The PDK used here is IHP SG13G2 with a modified .lib file: the timing, capacitance and power values were changed, while the .lef, .gds and wire RC files are unchanged. All results below are for the modified .lib, and differ from what the original PDK gives.

## src/rtl/regfile_operand_stage.sv

```systemverilog
// regfile_operand_stage
//
// 32-entry, two-read / one-write register file feeding an ID/EX-style
// operand register that drives the ALU A/B buses directly.
//
// Optional feature (macro RF_WRITE_BYPASS_EN):
//   defined   -> write-first: a write-back to the register being decoded in
//                the same cycle is forwarded into the read value.
//   undefined -> read-before-write: reads see the pre-edge contents; the
//                pipeline must stall once for a same-cycle dependency.
//   The stall refresh of a held operand pair is active in both builds.
//
// Handshake: out_valid qualifies A/B. There is no ready; the consumer holds
// the pair in place by asserting stall, and flush discards it. A/B always
// load on a non-stalled, non-flushed edge, even when in_valid=0.
//
// Ports:
//   clk       rising-edge clock
//   reset     synchronous, active-high reset (clears storage and outputs)
//   in_valid  decode slot holds a valid instruction
//   rs_addr   source register for A
//   rt_addr   source register for B
//   stall     hold the output register (with write-back refresh)
//   flush     clear the output register (wins over stall)
//   we        write-back enable
//   wr_addr   write-back register (writes to register 0 are dropped)
//   wr_data   write-back data
//   A, B      registered operands to the ALU
//   out_valid A/B hold a valid operand pair
module regfile_operand_stage #(
  parameter int width      = 32,
  parameter int addr_width = 5,
  parameter int depth      = 32
) (
  input  logic                  clk,
  input  logic                  reset,
  input  logic                  in_valid,
  input  logic [addr_width-1:0] rs_addr,
  input  logic [addr_width-1:0] rt_addr,
  input  logic                  stall,
  input  logic                  flush,
  input  logic                  we,
  input  logic [addr_width-1:0] wr_addr,
  input  logic [width-1:0]      wr_data,
  output logic [width-1:0]      A,
  output logic [width-1:0]      B,
  output logic                  out_valid
);

  logic [width-1:0]      mem_q [depth];
  logic [width-1:0]      mem_d [depth];
  logic [width-1:0]      a_q, a_d;
  logic [width-1:0]      b_q, b_d;
  logic                  valid_q, valid_d;
  logic [addr_width-1:0] rs_cap_q, rs_cap_d;
  logic [addr_width-1:0] rt_cap_q, rt_cap_d;

  logic                  wr_hit;
  logic [width-1:0]      rd_a;
  logic [width-1:0]      rd_b;

  // Register 0 is hard-wired to zero, so a write to it is neither stored
  // nor forwarded anywhere.
  assign wr_hit = we && (wr_addr != '0);

  // Storage next state
  always_comb begin
    mem_d = mem_q;
    if (wr_hit) begin
      mem_d[wr_addr] = wr_data;
    end
  end

  // Read values rv(rs_addr) / rv(rt_addr)
  always_comb begin
    rd_a = (rs_addr == '0) ? '0 : mem_q[rs_addr];
    rd_b = (rt_addr == '0) ? '0 : mem_q[rt_addr];
`ifdef RF_WRITE_BYPASS_EN
    if (wr_hit && (wr_addr == rs_addr)) begin
      rd_a = wr_data;
    end
    if (wr_hit && (wr_addr == rt_addr)) begin
      rd_b = wr_data;
    end
`endif
  end

  // Output register: flush > stall > load (reset handled in the flop)
  always_comb begin
    a_d      = a_q;
    b_d      = b_q;
    valid_d  = valid_q;
    rs_cap_d = rs_cap_q;
    rt_cap_d = rt_cap_q;
    if (flush) begin
      a_d      = '0;
      b_d      = '0;
      valid_d  = 1'b0;
      rs_cap_d = '0;
      rt_cap_d = '0;
    end else if (stall) begin
      // A held pair must not go stale while a write-back retires into one
      // of its source registers. Captured address 0 never matches wr_hit.
      if (wr_hit && (wr_addr == rs_cap_q)) begin
        a_d = wr_data;
      end
      if (wr_hit && (wr_addr == rt_cap_q)) begin
        b_d = wr_data;
      end
    end else begin
      a_d      = rd_a;
      b_d      = rd_b;
      valid_d  = in_valid;
      rs_cap_d = rs_addr;
      rt_cap_d = rt_addr;
    end
  end

  always_ff @(posedge clk) begin
    if (reset) begin
      for (int i = 0; i < depth; i++) begin
        mem_q[i] <= '0;
      end
      a_q      <= '0;
      b_q      <= '0;
      valid_q  <= 1'b0;
      rs_cap_q <= '0;
      rt_cap_q <= '0;
    end else begin
      mem_q    <= mem_d;
      a_q      <= a_d;
      b_q      <= b_d;
      valid_q  <= valid_d;
      rs_cap_q <= rs_cap_d;
      rt_cap_q <= rt_cap_d;
    end
  end

  assign A         = a_q;
  assign B         = b_q;
  assign out_valid = valid_q;

endmodule

```

## config.mk

```make
export PLATFORM = ihp-sg13g2
export DESIGN_NAME = regfile_operand_stage
export DESIGN_NICKNAME = d
export VERILOG_FILES = /design/src/rtl/regfile_operand_stage.sv
export SDC_FILE = /design/constraint.sdc
export NUM_CORES = 2
export LEC_CHECK = 0
export BUFFER_PORTS_ARGS = -buffer_cell sg13g2_buf_2
export CORE_ASPECT_RATIO = 0.9
export CORE_MARGIN = 20
export CORE_UTILIZATION = 48
export CTS_CLUSTER_SIZE = 4
export DETAILED_ROUTE_END_ITERATION = 10
export LIB_FILES = /design/modified/sg13g2_stdcell_typ_1p20V_25C.lib
export PLACE_DENSITY = 0.66
export SYNTH_ARGS = -nofsm -noshare
export SYNTH_HDL_FRONTEND = slang
export SYNTH_SLANG_ARGS = --single-unit
```

## constraint.sdc

```tcl
create_clock -name clk -period 1.55 [get_ports clk]
set_input_delay 0.31 -clock clk [delete_from_list [all_inputs] [get_ports clk]]
set_output_delay 0.31 -clock clk [all_outputs]
set_load 0.02 [all_outputs]
```

## ihp-sg13g2_excerpts/config.mk

```make
# From ihp-sg13g2/config.mk (excerpt)
# A value set with ?= is a default, which the design's own settings replace.
export DONT_USE_CELLS += \
sg13g2_lgcp_1 \
sg13g2_sighold \
sg13g2_slgcp_1 \
sg13g2_dfrbp_2
export IO_PLACER_V ?= Metal2
export IO_PLACER_H ?= Metal3
export MIN_ROUTING_LAYER    ?= Metal2
export MAX_ROUTING_LAYER    ?= Metal5
```

## ihp-sg13g2_excerpts/tech.lef

```lef
# From ihp-sg13g2/lef/sg13g2_tech.lef (excerpt)
LAYER Metal2
  TYPE ROUTING ;
  DIRECTION VERTICAL ;
  PITCH 0.48 ;
  WIDTH 0.20 ;
END Metal2
LAYER Metal3
  TYPE ROUTING ;
  DIRECTION HORIZONTAL ;
  PITCH 0.42 ;
  WIDTH 0.20 ;
END Metal3
LAYER Metal4
  TYPE ROUTING ;
  DIRECTION VERTICAL ;
  PITCH 0.48 ;
  WIDTH 0.20 ;
END Metal4
LAYER Metal5
  TYPE ROUTING ;
  DIRECTION HORIZONTAL ;
  PITCH 0.42 ;
  WIDTH 0.20 ;
END Metal5
# From ihp-sg13g2/lef/sg13g2_stdcell.lef (excerpt)
SITE CoreSite
  CLASS CORE ;
  SIZE 0.48 BY 3.78 ;
END CoreSite
```

## ihp-sg13g2_excerpts/setRC.tcl

```tcl
# From ihp-sg13g2/setRC.tcl (excerpt)
# Resistance in kohm and capacitance in pF, per um of wire. Final timing uses extracted values instead.
set_layer_rc -layer Metal2 -resistance 2.53519E-03 -capacitance 1.69121E-04
set_layer_rc -layer Metal3 -resistance 1.54329E-03 -capacitance 1.82832E-04
set_layer_rc -layer Metal4 -resistance 6.31424E-04 -capacitance 1.66454E-04
set_layer_rc -layer Metal5 -resistance 6.84051E-04 -capacitance 8.57431E-05
set_wire_rc -signal -resistance 2.07259E-03 -capacitance 1.73072E-04
set_wire_rc -clock -resistance 2.48603E-03 -capacitance 1.44812E-04
```

## ihp-sg13g2_excerpts/modified/cells.lib

```liberty
/* modified .lib (not the original values) */
/* An excerpt, not the whole library; the values are the modified ones that the flow read. Cells:
   for some kinds of gate, the type with the most total area after synthesis. Some cells of the
   worst setup path after layout are included. Delay tables are given for some arcs of that path,
   cut to the rows and columns near its slews and loads. Where several tables fit an arc's edges,
   the slowest sets its delay; tables that set no delay on this path are left out. The other tables
   are samples, cut to their first index points. Everything else is left out. */
/* /design/modified/sg13g2_stdcell_typ_1p20V_25C.lib (modified) */
library (sg13g2_stdcell_typ_1p20V_25C) {
  delay_model : table_lookup;
  capacitive_load_unit (1,pf);
  leakage_power_unit : "1pW";
  time_unit : "1ns";
  voltage_unit : "1V";
  input_threshold_pct_fall : 50;
  input_threshold_pct_rise : 50;
  nom_voltage : 1.2;
  output_threshold_pct_fall : 50;
  output_threshold_pct_rise : 50;
  slew_lower_threshold_pct_fall : 20;
  slew_lower_threshold_pct_rise : 20;
  slew_upper_threshold_pct_fall : 80;
  slew_upper_threshold_pct_rise : 80;
  power_lut_template (POWER_7x7ds1) {
    variable_1 : input_transition_time;
    variable_2 : total_output_net_capacitance;
  }
  lu_table_template (TIMING_DELAY_7x7ds1) {
    variable_1 : input_net_transition;
    variable_2 : total_output_net_capacitance;
  }
  power_lut_template (passive_POWER_7x1ds1) {
    variable_1 : input_transition_time;
  }
  cell (sg13g2_a21o_1) {
    area : 12.7008;
    pin (X) {
      direction : "output";
      function : "((A1*A2)+B1)";
      timing () {
        related_pin : "B1";
        timing_sense : positive_unate;
        timing_type : combinational;
        when : "(A1 * !A2)";
        cell_fall (TIMING_DELAY_7x7ds1) {
          index_1 ("0.0186, 0.0966");
          index_2 ("0.001, 0.0234");
          values ( \
            "0.0793234, 0.136183", \
            "0.107844, 0.165031" \
          );
        }
      }
    }
    pin (A1) {
      direction : "input";
      capacitance : 0.00198383;
    }
    pin (A2) {
      direction : "input";
      capacitance : 0.00204936;
    }
    pin (B1) {
      direction : "input";
      capacitance : 0.00192109;
    }
  }
  cell (sg13g2_a21oi_1) {
    area : 9.072;
    cell_leakage_power : 70.9757;
    pin (Y) {
      direction : "output";
      function : "!((A1*A2)+B1)";
    }
    pin (A1) {
      direction : "input";
      capacitance : 0.00220016;
    }
    pin (A2) {
      direction : "input";
      capacitance : 0.00222613;
    }
    pin (B1) {
      direction : "input";
      capacitance : 0.00210115;
    }
  }
  cell (sg13g2_and2_1) {
    area : 9.072;
    cell_leakage_power : 66.0528;
    pin (X) {
      direction : "output";
      function : "(A*B)";
      timing () {
        related_pin : "A";
        timing_sense : positive_unate;
        timing_type : combinational;
        cell_rise (TIMING_DELAY_7x7ds1) {
          index_1 ("0.0186, 0.0966, 0.174");
          index_2 ("0.001, 0.0234, 0.039");
          values ( \
            "0.0391155, 0.0796984, 0.105483", \
            "0.0581074, 0.0992645, 0.125004", \
            "0.0705705, 0.112215, 0.138088" \
          );
        }
      }
    }
    pin (A) {
      direction : "input";
      capacitance : 0.00233916;
    }
    pin (B) {
      direction : "input";
      capacitance : 0.00233323;
    }
  }
  cell (sg13g2_buf_2) {
    area : 9.072;
    pin (X) {
      direction : "output";
      function : "A";
      timing () {
        related_pin : "A";
        timing_sense : positive_unate;
        timing_type : combinational;
        cell_rise (TIMING_DELAY_7x7ds1) {
          index_1 ("0.0186, 0.0966, 0.174, 0.3294");
          index_2 ("0.0468, 0.078, 0.1296");
          values ( \
            "0.0795073, 0.107079, 0.152408", \
            "0.103775, 0.131317, 0.176615", \
            "0.11997, 0.147554, 0.192908", \
            "0.144722, 0.171856, 0.216946" \
          );
        }
      }
    }
    pin (A) {
      direction : "input";
      capacitance : 0.00285499;
    }
  }
  cell (sg13g2_buf_4) {
    area : 14.5152;
    cell_leakage_power : 161.93;
    pin (X) {
      direction : "output";
      function : "A";
    }
    pin (A) {
      direction : "input";
      capacitance : 0.00403534;
    }
  }
  cell (sg13g2_dfrbpq_1) {
    area : 48.9888;
    cell_leakage_power : 433.939;
    pin (Q) {
      direction : "output";
      function : "IQ";
      timing () {
        related_pin : "CLK";
        timing_sense : non_unate;
        timing_type : rising_edge;
        cell_rise (TIMING_DELAY_7x7ds1) {
          index_1 ("0.0186, 0.0966, 0.174");
          index_2 ("0.001, 0.0234, 0.039");
          values ( \
            "0.134428, 0.190538, 0.22779", \
            "0.166739, 0.223344, 0.260695", \
            "0.188815, 0.245315, 0.282657" \
          );
        }
      }
    }
    pin (CLK) {
      direction : "input";
      capacitance : 0.00288047;
      internal_power () {
        rise_power (passive_POWER_7x1ds1) {
          index_1 ("0.0186, 0.0966, 0.174");
          values ( \
            "0.00839557, 0.00810198, 0.00812204" \
          );
        }
      }
    }
    pin (D) {
      direction : "input";
      capacitance : 0.0014764;
    }
    pin (RESET_B) {
      direction : "input";
      capacitance : 0.00529013;
    }
    ff (IQ,IQN) {
      clear : "RESET_B'";
      clocked_on : "CLK";
      next_state : "D";
    }
  }
  cell (sg13g2_inv_1) {
    area : 5.4432;
    cell_leakage_power : 63.0032;
    pin (Y) {
      direction : "output";
      function : "!(A)";
      timing () {
        related_pin : "A";
        timing_sense : negative_unate;
        timing_type : combinational;
        cell_rise (TIMING_DELAY_7x7ds1) {
          index_1 ("0.0186, 0.0966");
          index_2 ("0.001, 0.0234, 0.039");
          values ( \
            "0.0178913, 0.0738603, 0.111479", \
            "0.0346551, 0.11082, 0.149938" \
          );
        }
      }
    }
    pin (A) {
      direction : "input";
      capacitance : 0.00229396;
    }
  }
  cell (sg13g2_mux2_1) {
    area : 18.144;
    pin (X) {
      direction : "output";
      function : "(!S*A0)+(S*A1)";
      timing () {
        related_pin : "S";
        timing_sense : negative_unate;
        timing_type : combinational;
        when : "(A0 * !A1)";
        cell_fall (TIMING_DELAY_7x7ds1) {
          index_1 ("0.0966, 0.174");
          index_2 ("0.001, 0.0234");
          values ( \
            "0.103195, 0.142798", \
            "0.11596, 0.155492" \
          );
        }
      }
    }
    pin (A0) {
      direction : "input";
      capacitance : 0.00244688;
    }
    pin (A1) {
      direction : "input";
      capacitance : 0.00253846;
    }
    pin (S) {
      direction : "input";
      capacitance : 0.00444427;
    }
  }
  cell (sg13g2_mux4_1) {
    area : 38.1024;
    cell_leakage_power : 241.787;
    pin (X) {
      direction : "output";
      function : "(A0*(!S0*!S1))+(A1*(S0*!S1))+(A2*(!S0*S1))+(A3*(S0*S1))";
      internal_power () {
        related_pin : "S1";
        rise_power (POWER_7x7ds1) {
          index_1 ("0.0186, 0.0966, 0.174");
          index_2 ("0.001, 0.0234");
          values ( \
            "0.00609791, 0.00634325", \
            "0.00633849, 0.00663566", \
            "0.00656149, 0.00678625" \
          );
        }
      }
    }
    pin (A0) {
      direction : "input";
      capacitance : 0.00244851;
    }
    pin (A1) {
      direction : "input";
      capacitance : 0.00242857;
    }
    pin (A2) {
      direction : "input";
      capacitance : 0.00244732;
    }
    pin (A3) {
      direction : "input";
      capacitance : 0.00250167;
    }
    pin (S0) {
      direction : "input";
      capacitance : 0.00725893;
    }
    pin (S1) {
      direction : "input";
      capacitance : 0.00441588;
    }
  }
  cell (sg13g2_nand2_1) {
    area : 7.2576;
    cell_leakage_power : 56.8719;
    pin (Y) {
      direction : "output";
      function : "!(A*B)";
      timing () {
        related_pin : "A";
        timing_sense : negative_unate;
        timing_type : combinational;
        cell_rise (TIMING_DELAY_7x7ds1) {
          index_1 ("0.0186, 0.0966");
          index_2 ("0.001, 0.0234, 0.039");
          values ( \
            "0.0131764, 0.050379, 0.0754557", \
            "0.0253492, 0.0751175, 0.101089" \
          );
        }
      }
      internal_power () {
        related_pin : "B";
        rise_power (POWER_7x7ds1) {
          index_1 ("0.0186, 0.0966");
          index_2 ("0.001, 0.0234, 0.039");
          values ( \
            "0.00187979, 0.00202197, 0.00199818", \
            "0.00173278, 0.00189078, 0.00189579" \
          );
        }
      }
    }
    pin (A) {
      direction : "input";
      capacitance : 0.00285707;
    }
    pin (B) {
      direction : "input";
      capacitance : 0.00294834;
    }
  }
  cell (sg13g2_nor2_1) {
    area : 7.2576;
    cell_leakage_power : 79.6066;
    pin (Y) {
      direction : "output";
      function : "!(A+B)";
    }
    pin (A) {
      direction : "input";
      capacitance : 0.00288865;
    }
    pin (B) {
      direction : "input";
      capacitance : 0.00277311;
    }
  }
  cell (sg13g2_nor4_2) {
    area : 21.7728;
    pin (Y) {
      direction : "output";
      function : "!(A+B+C+D)";
      timing () {
        related_pin : "B";
        timing_sense : negative_unate;
        timing_type : combinational;
        cell_fall (TIMING_DELAY_7x7ds1) {
          index_1 ("0.0186, 0.0966, 0.174");
          index_2 ("0.001, 0.0468");
          values ( \
            "0.0281922, 0.0824012", \
            "0.0596506, 0.129378", \
            "0.0784059, 0.166001" \
          );
        }
      }
    }
    pin (A) {
      direction : "input";
      capacitance : 0.00547094;
    }
    pin (B) {
      direction : "input";
      capacitance : 0.0054313;
    }
    pin (C) {
      direction : "input";
      capacitance : 0.00538846;
    }
    pin (D) {
      direction : "input";
      capacitance : 0.00525727;
    }
  }
  cell (sg13g2_o21ai_1) {
    area : 9.072;
    cell_leakage_power : 98.7792;
    pin (Y) {
      direction : "output";
      function : "!((A1+A2)*B1)";
      timing () {
        related_pin : "A1";
        timing_sense : negative_unate;
        timing_type : combinational;
        cell_rise (TIMING_DELAY_7x7ds1) {
          index_1 ("0.0186, 0.0966");
          index_2 ("0.001, 0.0234");
          values ( \
            "0.0541416, 0.181138", \
            "0.0772321, 0.207386" \
          );
        }
      }
    }
    pin (A1) {
      direction : "input";
      capacitance : 0.0030344;
    }
    pin (A2) {
      direction : "input";
      capacitance : 0.00300654;
    }
    pin (B1) {
      direction : "input";
      capacitance : 0.00288867;
    }
  }
  cell (sg13g2_or2_1) {
    area : 9.072;
    cell_leakage_power : 65.4901;
    pin (X) {
      direction : "output";
      function : "(A+B)";
      timing () {
        related_pin : "A";
        timing_sense : positive_unate;
        timing_type : combinational;
        cell_rise (TIMING_DELAY_7x7ds1) {
          index_1 ("0.0186, 0.0966, 0.174");
          index_2 ("0.001, 0.0234, 0.039");
          values ( \
            "0.0326927, 0.0709578, 0.0961489", \
            "0.0542476, 0.0928162, 0.118038", \
            "0.0681483, 0.107221, 0.132419" \
          );
        }
      }
    }
    pin (A) {
      direction : "input";
      capacitance : 0.00187625;
    }
    pin (B) {
      direction : "input";
      capacitance : 0.00174581;
    }
  }
  cell (sg13g2_tiehi) {
    area : 7.2576;
    cell_leakage_power : 42.9689;
    pin (L_HI) {
      direction : "output";
      function : "1";
    }
  }
  cell (sg13g2_xnor2_1) {
    area : 14.5152;
    cell_leakage_power : 167.5;
    pin (Y) {
      direction : "output";
      function : "!(A^B)";
      timing () {
        related_pin : "A";
        timing_sense : non_unate;
        timing_type : combinational;
        cell_rise (TIMING_DELAY_7x7ds1) {
          index_1 ("0.0186, 0.0966, 0.174");
          index_2 ("0.001, 0.0234, 0.039");
          values ( \
            "0.0337256, 0.115577, 0.171335", \
            "0.0508014, 0.135521, 0.191505", \
            "0.0614093, 0.152748, 0.209215" \
          );
        }
      }
    }
    pin (A) {
      direction : "input";
      capacitance : 0.00399147;
    }
    pin (B) {
      direction : "input";
      capacitance : 0.0036127;
    }
  }
}
```

(results with the modified .lib)
# == The excerpt's cells in the synthesized netlist ==
# synth_cells_by_type
lib_cell,n,area_um2
dfrbpq_1,1067,52271.0
mux4_1,434,16536.4
nand2_1,2053,14899.9
a21oi_1,1038,9416.7
mux2_1,193,3501.8
buf_4,205,2975.6
buf_2,184,1669.2
o21ai_1,158,1433.4
or2_1,103,934.4
nor2_1,105,762.0
nor4_2,30,653.2
a21o_1,31,393.7
xnor2_1,10,145.2
inv_1,18,98.0
and2_1,10,90.7
tiehi,1,7.3
types not in the excerpt (20),749,8429.3
total,6389,114217.9

# == Worst setup path after layout, arc by arc ==
# Extracted parasitics: loads include the wires, and delays are computed at the effective capacitance, not at the whole load.
# layout_path_start
path_kind,input -> register
port_arrival_ns,0.3100
# layout_arcs
lib_cell,arc,edges,input_wire_delay_ns,input_transition_ns,fanout,load_cap_pF,arc_delay_ns,out_arrival_ns
buf_2,A->X,rise->rise,0.0000,0.0001,7,0.0936,0.1111,0.4211
buf_2,A->X,rise->rise,0.0070,0.1245,7,0.0716,0.1301,0.5582
buf_1,A->X,rise->rise,0.0031,0.0957,5,0.0256,0.0974,0.6588
buf_1,A->X,rise->rise,0.0002,0.0697,7,0.0568,0.1447,0.8037
mux2_1,S->X,rise->fall,0.0015,0.1486,1,0.0091,0.1260,0.9312
a221oi_1,A2->Y,fall->rise,0.0001,0.0307,1,0.0263,0.3062,1.2375
buf_1,A->X,rise->rise,0.0012,0.3344,1,0.0067,0.0953,1.3340
nor4_2,B->Y,rise->fall,0.0000,0.0293,1,0.0029,0.0349,1.3689
a21o_1,B1->X,fall->fall,0.0000,0.0456,1,0.0032,0.0947,1.4636
# layout_capture
t_arrival_ns,1.4636
required_time_ns,1.7152
setup_slack_ns,0.2515

(results with the modified .lib)
==> metrics <==
status complete, but fails checks; failing checks max-fanout violations; Max Transition Viols Final 0; # diodes 0; Die H 502.8 µm; global-route wire length before repair 491800 µm; WP data required 1720 ps; Final Cycle Share 83.77%; max layer used Metal5; Crit path buffers/inverters 5; Clk Latency, worst-skew pair 270 ps; Clock Sinks 1067; NumNets Final 8357; Clock Skews 15.79 ps; Worst Setup End Kind register; Most used DFF post-synth dfrbpq_1; leakage 4855 nW; crit start category primary input; commonest non-fill, non-tap cell in the layout nand2_1; post-CTS sizing 0; initial drt markers 5185; Metal3 WL 160500 µm; drt first pass iters 5; post-layout util 60.16%; DRT antenna net count 0; Seq. cell area 52270 µm²; critical path type primary input to register; Filler cells 11620; Die W 554.2 µm; Via Count 57450; measured slew at the worst slew-check pin 448.5 ps; Metal2 wire length 157000 µm; fraction of layout cells with a size suffix above 1 10.39%; Slew Limit Headroom 82.11%; commonest non-fill, non-tap cells in the layout nand2_1, dfrbpq_1, tiehi; CTS Buf Count 348; CTS tree built; gr usage total 15.89%; Die Area 278600 µm²; endpoints failing setup 0; flop and latch count out of synthesis 1067; CP cell instances buf_2 -> buf_2 -> buf_1 -> buf_1 -> mux2_1 -> a221oi_1 -> buf_1 -> nor4_2 -> a21o_1; largest net degree at the start of global routing 17; # Max-Cap Violations 0; Mapped Area 114200 µm²; Final Hold Vio Count 0; Design Power 84.39 mW; core area 234900 µm²; routed len/inst 42.25 µm; area delta synth->final 23.74%; post-synth cell types 36; remaining global-route overflow 0; Synth warnings 1; initial core utilization 48.62%; DRC 0; vias in the first global route 54670; clock slew at reported path FFs 10 ps; WL final 352200 µm; max-fanout violation count 1; kind of cell adding the most delay to the critical path buffers and inverters; unrepaired setup endpoints after global routing no; routability congestion estimate from global placement 0.5386; H-tree depth 6; Seq/Total Area, Yosys 45.76%; Post-Syn Instances 6389; fmax 0.7701 GHz; Well Taps 0; CTS root buf buf_16; worst path arrival time 1460 ps; Tmin final 1298 ps; vias per std cell 6.892; Critical Path Fanout Max 7; peak supply drop 35.71 mV; Mean Syn Cell Area 17.88 µm²; antenna violations before repair 4; row count 121; multi-input logic area 53020 µm²; worst hold path type primary input to register; IO buf count 117; Slowest-stage cell, CP a221oi_1; WL Metal4 33060 µm; clock buffer depth 4; Cell Pwr Density 597.1 nW/µm²; Worst path max stage delay 310 ps; # IOs 118; most frequent CP cell buf_1; Post-DP HPWL 272000 µm
-- cells in the mapped netlist (5+ instances only) --
cell | count | share of area, %
nor3_2 | 6 | 0.086
a221oi_1 | 70 | 0.89
or3_1 | 14 | 0.16
nor3_1 | 21 | 0.17
nand3_1 | 34 | 0.27
and2_1 | 10 | 0.079
a22oi_1 | 59 | 0.56
or4_1 | 5 | 0.064
xnor2_1 | 10 | 0.13
nor2_2 | 24 | 0.23
nand3b_1 | 5 | 0.056
mux4_1 | 434 | 14
dfrbpq_1 | 1067 | 46
buf_4 | 205 | 2.6
nor4_1 | 6 | 0.057
nand2_1 | 2053 | 13
nor2_1 | 105 | 0.67
nor4_2 | 30 | 0.57
o21ai_1 | 158 | 1.3
mux2_1 | 193 | 3.1
nor2b_1 | 22 | 0.17
a21o_1 | 31 | 0.34
inv_1 | 18 | 0.086
buf_8 | 92 | 1.9
nand2b_1 | 68 | 0.54
buf_2 | 184 | 1.5
or2_1 | 103 | 0.82
nand4_1 | 29 | 0.28
buf_1 | 277 | 1.8
a21oi_1 | 1038 | 8.2
nor2b_2 | 5 | 0.056
-- tightest hold or removal path, cell delays in order --
cell	delay, ps
buf_2	60
nand2_1	20
a21oi_1	40
-- stage by stage --
stage / setup TNS (ps) / setup slack, ps / hold WS, ps / instances / instance area (µm²)
after floorplan: 0 / 511.8 / 223.9 / 7455 / 122000
after global placement: -96.73 / -96.73 / 229.8 / 7953 / 124000
after detailed placement: -89.40 / -89.40 / 234.0 / 7953 / 124000
after CTS: 0 / 245.1 / 15.27 / 8336 / 141300
after global routing: 0 / 218.7 / 78.82 / 8336 / 141300
final: 0 / 251.5 / 199.6 / 8336 / 141300
-- logic make-up (layout without fill, tap and decap cells) --
kind of cell / after synthesis / in the layout / share of synthesized area (%)
AOI/OAI and AO/OA: 1360 / 1360 / 11.35
xor gates and xnor gates: 10 / 10 / 0.1271
buffers and inverters: 776 / 1657 / 7.812
DFF: 1067 / 1067 / 45.76
muxes: 627 / 627 / 17.54
other: 1 / 1067 / 0.006354
and+or+nand+nor: 2548 / 2548 / 17.40
-- report_power, final --
group	switching, mW	internal (mW)
Combinational	2.68	1.82
Clock	13.5	37.5
Sequential	0.156	28.7
Total	16.3	68.0
-- state kept, by name, indices dropped and copies added (netlist names) --
name,cells
mem_q,992
A,32
B,32
rs_cap_q,5
rt_cap_q,5
out_valid,1
-- repair_timing --
item / 4_1_cts / 5_1_grt
hold buffers: 1 / 0
setup buffers: 0 / 0
endpoints found under the hold margin: 1 / 0
-- routing by layer --
layer | track usage [%] | vias up
Metal5 | 0.08986 | -
Metal4 | 1.899 | 131
Metal3 | 26.34 | 3374
Metal1 | - | 26260
Metal2 | 36.24 | 27690
-- path summary, 6_finish.rpt --
| path | from | endpoint | slack, ps | cells after the start |
|---|---|---|---|---|
| hold / removal | wr_data[10] | mem_q[298] | 200 | 3 |
| setup / recovery | rt_addr[1] | B[3] | 250 | 9 |
| hold reg to reg | out_valid | out_valid | 240 | 2 |
| setup reg to reg | rt_cap_q[4] | B[18] | 490 | 7 |
-- cell type report --
class	count	area share, %
Clock buffer	382	12.23
Inverter	18	0.06932
Multi-Input combinational cell	4545	37.51
Sequential cell	1067	36.98
Tie cell	1067	5.479
Timing Repair Buffer	1257	7.719
Note: power is estimated with default switching activity, not from simulation.
